**src/rtl/cache_controller_pkg.sv**
```systemverilog
// Shared types, widths and block-word helpers for the direct-mapped cache controller.
package cache_controller_pkg;

    localparam int ADDR_W          = 10;
    localparam int WORD_W          = 32;
    localparam int BLOCK_W         = 128;
    localparam int WORDS_PER_BLOCK = 4;
    localparam int OFF_W           = 2;

    typedef enum logic [1:0] {
        IDLE       = 2'd0,
        COMPARE    = 2'd1,
        ALLOCATE   = 2'd2,
        WRITE_THRU = 2'd3
    } state_t;

    // Word offset 0 sits in the most significant slot of a memory block.
    function automatic logic [WORD_W-1:0] block_word(input logic [BLOCK_W-1:0] blk,
                                                     input logic [OFF_W-1:0]   off);
        logic [WORD_W-1:0] w;
        case (off)
            2'd0:    w = blk[127:96];
            2'd1:    w = blk[95:64];
            2'd2:    w = blk[63:32];
            2'd3:    w = blk[31:0];
            default: w = blk[31:0];
        endcase
        return w;
    endfunction

    // Return blk with the word at offset off replaced by word.
    function automatic logic [BLOCK_W-1:0] block_put(input logic [BLOCK_W-1:0] blk,
                                                     input logic [OFF_W-1:0]   off,
                                                     input logic [WORD_W-1:0]  word);
        logic [BLOCK_W-1:0] res;
        res = blk;
        case (off)
            2'd0:    res[127:96] = word;
            2'd1:    res[95:64]  = word;
            2'd2:    res[63:32]  = word;
            2'd3:    res[31:0]   = word;
            default: res[31:0]   = word;
        endcase
        return res;
    endfunction

endpackage

```
**src/rtl/cache_controller_line_array.sv**
```systemverilog
// Line storage: valid/tag/block per line, synchronous write, combinational read by index.
module cache_line_array
    import cache_controller_pkg::*;
#(
    parameter int NUM_LINES = 4,
    parameter int IDX_W     = 2,
    parameter int TAG_W     = 6
) (
    input  logic               clk,
    input  logic               rst_n,
    input  logic [IDX_W-1:0]   rd_index,
    output logic               rd_valid,
    output logic [TAG_W-1:0]   rd_tag,
    output logic [BLOCK_W-1:0] rd_block,
    input  logic               wr_block_en,
    input  logic               wr_word_en,
    input  logic [IDX_W-1:0]   wr_index,
    input  logic [TAG_W-1:0]   wr_tag,
    input  logic [BLOCK_W-1:0] wr_block,
    input  logic [OFF_W-1:0]   wr_offset,
    input  logic [WORD_W-1:0]  wr_word
);

    logic [NUM_LINES-1:0] valid_r;
    logic [TAG_W-1:0]     tag_r  [NUM_LINES];
    logic [BLOCK_W-1:0]   data_r [NUM_LINES];

    assign rd_valid = valid_r[rd_index];
    assign rd_tag   = tag_r[rd_index];
    assign rd_block = data_r[rd_index];

    // Valid bits: cleared by reset, set when a whole block is filled.
    always_ff @(posedge clk) begin
        if (!rst_n) begin
            valid_r <= {NUM_LINES{1'b0}};
        end else if (wr_block_en) begin
            valid_r[wr_index] <= 1'b1;
        end else begin
            valid_r <= valid_r;
        end
    end

    // Tag and data: full-block fill on allocate, single-word update on write hit.
    always_ff @(posedge clk) begin
        if (wr_block_en) begin
            tag_r[wr_index]  <= wr_tag;
            data_r[wr_index] <= wr_block;
        end else if (wr_word_en) begin
            data_r[wr_index] <= block_put(data_r[wr_index], wr_offset, wr_word);
        end
    end

endmodule

```
**src/rtl/cache_controller.sv**
```systemverilog
// Direct-mapped, write-through, no-write-allocate cache controller with a fixed-latency memory port.
module cache_controller
    import cache_controller_pkg::*;
#(
    parameter int NUM_LINES = 4,
    parameter int MEM_WAIT  = 2
) (
    input  logic               clk,
    input  logic               rst_n,
    input  logic               cpu_read,
    input  logic               cpu_write,
    input  logic [ADDR_W-1:0]  cpu_addr,
    input  logic [WORD_W-1:0]  cpu_wdata,
    output logic [WORD_W-1:0]  cpu_rdata,
    output logic               cpu_ready,
    output logic               cpu_done,
    output logic               mem_read,
    output logic               mem_lock,
    output logic [ADDR_W-1:0]  mem_addr,
    output logic [BLOCK_W-1:0] mem_wdata,
    input  logic [BLOCK_W-1:0] mem_rdata
);

    localparam int          IDX_W     = $clog2(NUM_LINES);
    localparam int          TAG_W     = ADDR_W - OFF_W - IDX_W;
    localparam logic [3:0]  WAIT_LOAD = 4'(MEM_WAIT - 1);

    state_t              state_r;
    logic [ADDR_W-1:0]   addr_r;
    logic [WORD_W-1:0]   wdata_r;
    logic                write_r;
    logic [3:0]          cnt_r;
    logic [WORD_W-1:0]   cpu_rdata_r;
    logic                cpu_ready_r;
    logic                cpu_done_r;
    logic                mem_read_r;
    logic                mem_lock_r;
    logic [ADDR_W-1:0]   mem_addr_r;
    logic [BLOCK_W-1:0]  mem_wdata_r;

    logic [OFF_W-1:0]    off_s;
    logic [IDX_W-1:0]    idx_s;
    logic [TAG_W-1:0]    tag_s;
    logic                line_valid_s;
    logic [TAG_W-1:0]    line_tag_s;
    logic [BLOCK_W-1:0]  line_block_s;
    logic                hit_s;
    logic                fill_en_s;
    logic                word_en_s;

    assign off_s = addr_r[OFF_W-1:0];
    assign idx_s = addr_r[OFF_W +: IDX_W];
    assign tag_s = addr_r[ADDR_W-1 -: TAG_W];
    assign hit_s = line_valid_s && (line_tag_s == tag_s);

    // Line writes are gated by rst_n so a reset on the last ALLOCATE edge leaves the line untouched.
    assign fill_en_s = rst_n && (state_r == ALLOCATE) && (cnt_r == 4'd0);
    assign word_en_s = rst_n && (state_r == COMPARE) && write_r && hit_s;

    cache_line_array #(
        .NUM_LINES (NUM_LINES),
        .IDX_W     (IDX_W),
        .TAG_W     (TAG_W)
    ) u_lines (
        .clk         (clk),
        .rst_n       (rst_n),
        .rd_index    (idx_s),
        .rd_valid    (line_valid_s),
        .rd_tag      (line_tag_s),
        .rd_block    (line_block_s),
        .wr_block_en (fill_en_s),
        .wr_word_en  (word_en_s),
        .wr_index    (idx_s),
        .wr_tag      (tag_s),
        .wr_block    (mem_rdata),
        .wr_offset   (off_s),
        .wr_word     (wdata_r)
    );

    assign cpu_rdata = cpu_rdata_r;
    assign cpu_ready = cpu_ready_r;
    assign cpu_done  = cpu_done_r;
    assign mem_read  = mem_read_r;
    assign mem_lock  = mem_lock_r;
    assign mem_addr  = mem_addr_r;
    assign mem_wdata = mem_wdata_r;

    // Controller FSM; every output is registered and set on the edge that enters the state it belongs to.
    always_ff @(posedge clk) begin
        if (!rst_n) begin
            state_r     <= IDLE;
            addr_r      <= {ADDR_W{1'b0}};
            wdata_r     <= {WORD_W{1'b0}};
            write_r     <= 1'b0;
            cnt_r       <= 4'd0;
            cpu_rdata_r <= {WORD_W{1'b0}};
            cpu_ready_r <= 1'b1;
            cpu_done_r  <= 1'b0;
            mem_read_r  <= 1'b1;
            mem_lock_r  <= 1'b1;
            mem_addr_r  <= {ADDR_W{1'b0}};
            mem_wdata_r <= {BLOCK_W{1'b0}};
        end else begin
            case (state_r)
                IDLE: begin
                    cpu_done_r <= 1'b0;
                    if (cpu_read || cpu_write) begin
                        addr_r      <= cpu_addr;
                        wdata_r     <= cpu_wdata;
                        write_r     <= cpu_write;
                        cpu_ready_r <= 1'b0;
                        state_r     <= COMPARE;
                    end else begin
                        cpu_ready_r <= 1'b1;
                    end
                end
                COMPARE: begin
                    if (!write_r && hit_s) begin
                        cpu_rdata_r <= block_word(line_block_s, off_s);
                        cpu_done_r  <= 1'b1;
                        cpu_ready_r <= 1'b1;
                        state_r     <= IDLE;
                    end else if (!write_r) begin
                        cnt_r       <= WAIT_LOAD;
                        mem_lock_r  <= 1'b0;
                        mem_read_r  <= 1'b1;
                        mem_addr_r  <= {tag_s, idx_s, 2'b00};
                        state_r     <= ALLOCATE;
                    end else begin
                        // Write hit already updated the line this edge; miss leaves it alone.
                        cnt_r       <= WAIT_LOAD;
                        mem_lock_r  <= 1'b0;
                        mem_read_r  <= 1'b0;
                        mem_addr_r  <= addr_r;
                        mem_wdata_r <= {96'd0, wdata_r};
                        cpu_done_r  <= (WAIT_LOAD == 4'd0);
                        state_r     <= WRITE_THRU;
                    end
                end
                ALLOCATE: begin
                    if (cnt_r == 4'd0) begin
                        mem_lock_r <= 1'b1;
                        mem_read_r <= 1'b1;
                        mem_addr_r <= {ADDR_W{1'b0}};
                        state_r    <= COMPARE;
                    end else begin
                        cnt_r <= cnt_r - 4'd1;
                    end
                end
                WRITE_THRU: begin
                    if (cnt_r == 4'd0) begin
                        cpu_done_r  <= 1'b0;
                        cpu_ready_r <= 1'b1;
                        mem_lock_r  <= 1'b1;
                        mem_read_r  <= 1'b1;
                        mem_addr_r  <= {ADDR_W{1'b0}};
                        mem_wdata_r <= {BLOCK_W{1'b0}};
                        state_r     <= IDLE;
                    end else begin
                        // Raise done so it is visible during the final memory cycle.
                        cnt_r      <= cnt_r - 4'd1;
                        cpu_done_r <= (cnt_r == 4'd1);
                    end
                end
                default: begin
                    cpu_done_r  <= 1'b0;
                    cpu_ready_r <= 1'b1;
                    mem_lock_r  <= 1'b1;
                    mem_read_r  <= 1'b1;
                    mem_addr_r  <= {ADDR_W{1'b0}};
                    mem_wdata_r <= {BLOCK_W{1'b0}};
                    state_r     <= IDLE;
                end
            endcase
        end
    end

endmodule

```
**config.mk**
```make
export PLATFORM = ihp-sg13g2
export DESIGN_NAME = cache_controller
export DESIGN_NICKNAME = d
export VERILOG_FILES = /design/src/rtl/cache_controller_pkg.sv /design/src/rtl/cache_controller_line_array.sv /design/src/rtl/cache_controller.sv
export SDC_FILE = /design/constraint.sdc
export NUM_CORES = 1
export LEC_CHECK = 0
export BUFFER_PORTS_ARGS = -buffer_cell sg13g2_buf_2
export CAP_MARGIN = 20
export CORE_MARGIN = 20
export CORE_UTILIZATION = 29
export DETAILED_ROUTE_END_ITERATION = 8
export GPL_TIMING_DRIVEN = 0
export PLACE_DENSITY = 0.58
export RECOVER_POWER = 50
export SYNTH_ARGS = -nofsm -noshare
export SYNTH_HDL_FRONTEND = slang
export SYNTH_SLANG_ARGS = --single-unit
```
**constraint.sdc**
```tcl
create_clock -name clk -period 1.5 [get_ports clk]
set_clock_uncertainty 0.05 [all_clocks]
set_input_delay 0.225 -clock clk [delete_from_list [all_inputs] [get_ports clk]]
set_output_delay 0.225 -clock clk [all_outputs]
set_load 0.05 [all_outputs]
```
== Word-level counts from Yosys, hierarchy flattened ==
Memory sizes are Yosys's and may differ from the RTL's. A register that Yosys moved wholly into a read port is not among the register bits.
Index checks and enable logic that the tools add are counted.

* Bits in read-only memories: 0
* Word-level logic and storage cells: 119
* Memory bits (writable): 536
* Latch bits: 0
* Memories: 2
* Input bits: 174
* Register bits: 227
* Output and inout bits: 174

* Bitwise operators: 2
* Div/mod/pow operators: 0
* Multiply operators: 0
* Shifts and indexed selects: 0
* Equal/unequal tests: 17
* Muxes and demuxes: 57
* Add/subtract/negate cells: 1
* Order comparisons: 2
* Reductions and logical operators: 25

{| class="wikitable"
|+ Memory list
! name !! depth !! width !! read ports !! clocked after memory_dff !! write ports !! line !! text
|-
| u_lines.data_r || 4 || 128 || 1 || 1 || 1 || cache_controller_line_array.sv:26 || <nowiki>logic [BLOCK_W-1:0] data_r [NUM_LINES];</nowiki>
|-
| u_lines.tag_r || 4 || 6 || 1 || 1 || 1 || cache_controller_line_array.sv:25 || <nowiki>logic [TAG_W-1:0] tag_r [NUM_LINES];</nowiki>
|}

{| class="wikitable"
|+ Operators with widths
! operator !! count
|-
| 128-bit two-way mux || 4
|-
| 32-bit two-way mux || 12
|-
| 128-bit case mux with 2 select lines || 1
|-
| 32-bit case mux with 4 select lines || 1
|-
| 10-bit two-way mux || 2
|-
| 10-bit case mux with 2 select lines || 1
|-
| 2-bit two-way mux || 9
|-
| 1-bit two-way mux || 17
|-
| 3-bit AND reduction || 4
|-
| 2-bit inequality test, second input constant || 5
|-
| 2-bit == test, second input constant || 4
|-
| 1-bit logical AND || 8
|-
| 4-bit two-way mux || 2
|-
| 2-bit case mux with 4 select lines || 1
|-
| 4-bit case mux with 2 select lines || 1
|-
| 6-bit == test || 1
|-
| 2-bit by 1-bit inequality test with 1-bit output, second input constant || 3
|-
| 1-bit case mux with 3 select lines || 2
|-
| 2-bit AND reduction || 3
|-
| 2-bit by 1-bit == test with 1-bit output, second input constant || 2
|-
| 4-bit by 1-bit == test with 1-bit output, second input constant || 1
|-
| 2-bit logical NOT || 2
|-
| 4-bit logical NOT || 1
|-
| 4-bit OR || 1
|-
| other kinds (14) || 16
|}

== Logic depth before layout (Yosys ltp) ==
* Word-level depth: 8
* Depth in mapped cells: 12
* Depth with buffers taken out: 6

== Cells and area by module ==
A second synthesis with hierarchy kept.

* Cells, all modules: 2,456
* Area, all modules: 59,969.0 sq um

{| class="wikitable"
|+ By module, submodules not included
! module !! times used !! cells an instance !! sequential area each (sq um) !! area an instance (sq um)
|-
| cache_line_array || 1 || 1,751 || 26,454.0 || 47,678.8
|-
| cache_controller || 1 || 705 || 6,221.6 || 12,290.2
|}

== Worst setup path before layout ==
No wires, ideal clock.

* Path type: reg-to-reg
* Start point: register (tool-made name)
* End point: register cpu_rdata_r[18], in the netlist cpu_rdata[18]
* Library setup time: 128 ps
* Cell stages (with the launch flop): 13
* Period minus slack after synthesis: 1,510 ps
* Data required time: 1,322 ps
* Arrival time: 1,332 ps
* Setup slack: -10 ps
* Path buffers: 6
* Cell sequence: dfrbpq_1 > buf_8 > buf_16 > mux4_1 > xor2_1 > a21oi_2 > buf_8 > nand4_1 > buf_4 > buf_8 > buf_8 > nand2b_1 > a21oi_2

{| class="wikitable"
|+ RTL lines
! item !! line !! text
|-
| to (signal assigned) || cache_controller.sv:96 || <nowiki>cpu_rdata_r <= {WORD_W{1'b0}};</nowiki>
|-
| to (signal assigned) || cache_controller.sv:119 || <nowiki>cpu_rdata_r <= block_word(line_block_s, off_s);</nowiki>
|-
| to (decl) || cache_controller.sv:33 || <nowiki>logic [WORD_W-1:0] cpu_rdata_r;</nowiki>
|}

==> summary.txt <==
Global route
  • First-pass GRT wire length: roughly 330000 um
  • Largest net degree at the start of global routing: 17
  • Vias in the first global route: between 30000 and 40000
  • Global route hottest layer: Metal2
  • GR Overflow Total: 0
  • GR Layer Usage Metal4: 0.02124
  • Gr usage total: 0.1172
  • Metal3 Track Usage GR: 0.1965
  • GR Metal2 Demand/Resource: 0.2517
  • Initial antenna violation count: 8

STA
  • Setup violators final: approximately 640
  • Hold WS: approximately 0.050 ns
  • Final Critical Period: slightly below 2 ns
  • Fmax achieved: 515.4 MHz
  • Pins Over Slew Limit: 0
  • Worst Max-Slew Pin Slew: about 0.7 ns
  • Setup TNS: -215.57 ns
  • Final worst slack: -0.4404 ns
  • Slew headroom: 0.7188
  • Final hold violations: 0
  • Tcrit/Tclk final: 1.294
  • Max-fanout violation count: 1
  • RSZ-0062 raised after global routing: true

Route
  • Pre-Repair DR Iteration Count: 5
  • DR vias/cell: 6.738
  • # DRC: 0
  • WL/cell: 48.52 um
  • WL Metal3: between 100000 and 150000 um
  • Metal2 WL: around 110000 um
  • Initial DRC Count: 3400
  • Total number of vias: 35116
  • Number of antenna-violating nets in the routed design: 0
  • Final wirelength: 252900 um
  • Routed wl Metal4: 23750 um

Floorplanning
  • Total Die Area: around 0.27 mm^2
  • Total core area: 0.2254 mm^2
  • # Taps: 0
  • Initial core utilization: 0.2931
  • Die Span X: between 500 and 600 um
  • Row cnt: approximately 130
  • Die Height: approximately 520 um
  • Top Ports: between 300 and 400

Worst hold path
  • Hold Path Class: in2reg

Cells and area
  • Final Net Count: ~5400
  • Share of layout cells above drive strength 1: 0.1982
  • Layout area overhead: 44.46%
  • Most frequent cells in the layout: tiehi (669), dfrbpq_1 (667), nand2_1 (643)
  • Finished Cell Area: around 0.095 mm^2
  • Commonest non-fill, non-tap cell in the layout: tiehi

Power and ir drop
  • PwrDens: 638.5 mW/mm^2
  • LEAKAGE: ~9.1 uW
  • Final Power: around 61000 uW
  • Worst vdd ir: ~0.020 V

Setup path
  • Arr. time, crit path: around 2.1 ns
  • Critical Path Start Type: register
  • Worst-path cell chain: buf_8, buf_16, mux4_1, xnor2_1, and4_2, buf_8, nand4_1, buf_2, buf_8, buf_16, buf_8, buf_16, buf_16, nand3_1, nand2_1
  • Slowest CP cell: and4_2
  • Largest delay share family, worst path: buffers and inverters
  • Worst Path Max Fanout: 8
  • Worst EP required: between 1.5 and 2 ns
  • Setup CP Type: reg2reg
  • Worst path max stage delay: about 0.23 ns
  • Worst Setup End Kind: register
  • CP bufs+invs: 9

Logic synthesis
  • Synth Cell Area: roughly 0.066 mm^2
  • Synth warn: 1
  • Cell taking the most area after synthesis: dfrbpq_1
  • Unique masters post-synth: 36
  • Synth Instances: 3449
  • Seq/Total Area, Yosys: 0.4962
  • Synth area leaders: dfrbpq_1 (50%), mux4_1 (9.5%), a22oi_1 (9.0%), nand2_1 (7.1%), nand3_1 (7.1%)
  • Post-synth top area share: 0.4962
  • Top_reg_cell synth: dfrbpq_1
  • #FFs+latches synth: between 600 and 700
  • Syn avg cell area: between 15 and 20 um^2

CTS
  • Root Buffer: buf_16
  • Clk slew on worst S/H paths: 0.03 ns
  • TritonCTS clock tree: done
  • H-tree Lvls: 4
  • Clk buf depth: 3
  • Worst-Skew Late Latency: around 0.36 ns
  • CTS Buf Count: ~100
  • Clock Sinks: between 600 and 700

Flow run
  • Max_cap viols: 0

Placed design
  • Placement Cell Area: around 0.076 mm^2
  • Worst slack at placement: -1.638 ns
  • Hpwl dp: 194000 um
  • PortBufs: between 200 and 300
  • Final Wtd Congestion: ~0.53

Run status
  • Outcome: finished, violations left
  • Failing checks: fanout limit, setup timing
-- final timing paths --
check             slack (ns)  cells past startpoint                endpoint             startpoint
hold / removal          0.05                      3  u_lines.data_r[2][106]         mem_rdata[106]
hold reg to reg         0.24                      2   u_lines.data_r[2][31]  u_lines.data_r[2][31]
setup reg to reg       -0.44                     15   u_lines.data_r[0][50]               register
setup / recovery       -0.44                     15   u_lines.data_r[0][50]               register
-- state kept, by name (all words and copies together) (netlist names), named ones only --
| register | count |
|---|---|
| cpu_rdata | 32 |
| mem_read | 1 |
| u_lines.tag_r | 24 |
| wdata_r | 32 |
| mem_addr | 10 |
| state_r | 2 |
| cpu_ready | 1 |
| cpu_done | 1 |
| cnt_r | 4 |
| mem_lock | 1 |
| u_lines.valid_r | 4 |
| addr_r | 10 |
| u_lines.data_r | 512 |
| write_r | 1 |
| mem_wdata | 32 |
-- worst reg2reg max path, delay by kind of cell, from the launching register on --
family | cells | stage delay [ns]
multiplexers | 1 | 0.22
buffers and inverters | 9 | 0.82
flip-flops | 1 | 0.19
XOR/XNOR | 1 | 0.10
AND/OR/NAND/NOR | 4 | 0.46
-- layout make-up --
cell class                 count  area (um^2)
fill                       13043       130000
sequential                   669        32780
multi-input combinational   2248        26690
timing repair buffer         912        16820
buffer                       461         8217
tie                          765         5552
clock buffer                 114         5149
inverter                      42        234.1
antenna                        1        5.443
-- cells by family (layout without fill, tap and decap cells) --
kind of cell / after synthesis / after routing / share of synthesized area
mux: 325 / 325 / 0.1391
xor+xnor: 7 / 7 / 0.001538
simple gates: 1263 / 1263 / 0.1569
other cells: 2 / 766 / 0.0002198
compound gates: 653 / 653 / 0.1056
flops: 669 / 669 / 0.4962
buf+inv: 530 / 1529 / 0.1004
-- synth_stat cells (6+ instances only) --
master,count
inv_1,41
mux4_1,165
a21oi_2,12
a22oi_1,547
buf_8,125
nand2b_1,41
nor2_1,15
nand4_1,14
nand2_1,646
dfrbpq_1,669
buf_4,89
a21oi_1,71
and2_1,8
mux2_1,160
o21ai_1,19
nand3_1,515
buf_1,198
xnor2_1,6
or2_1,6
buf_2,75
-- routing by layer --
metal,part of all wire,vias to the layer above
Metal5,0.018,-
Metal4,0.094,169
Metal1,-,15991
Metal3,0.45,2117
Metal2,0.44,16839
-- where the power goes --
| group | total (uW) | switching, uW | internal (uW) |
|---|---|---|---|
| sequential | 31000 | 1390 | 29600 |
| combinational | 13100 | 7500 | 5600 |
| clock | 16900 | 5900 | 11000 |
| total | 60900 | 14800 | 46100 |
-- stage by stage --
step / cells / util
6_report: 5212 / 0.4234
5_1_grt: 5212 / 0.4234
4_1_cts: 5146 / 0.4086
3_5_place_dp: 4775 / 0.3378
3_3_place_gp: 4462 / 0.3277
2_1_floorplan: 4212 / -
-- repair_timing --
action,in CTS,in global routing
endpoints found under the setup margin,660,663
resized for setup,866,252
pin swaps,413,273
setup buffers,141,89
hold buffers,124,5
hold endpoints to repair,304,6
Note: power is estimated with default switching activity, not from simulation.
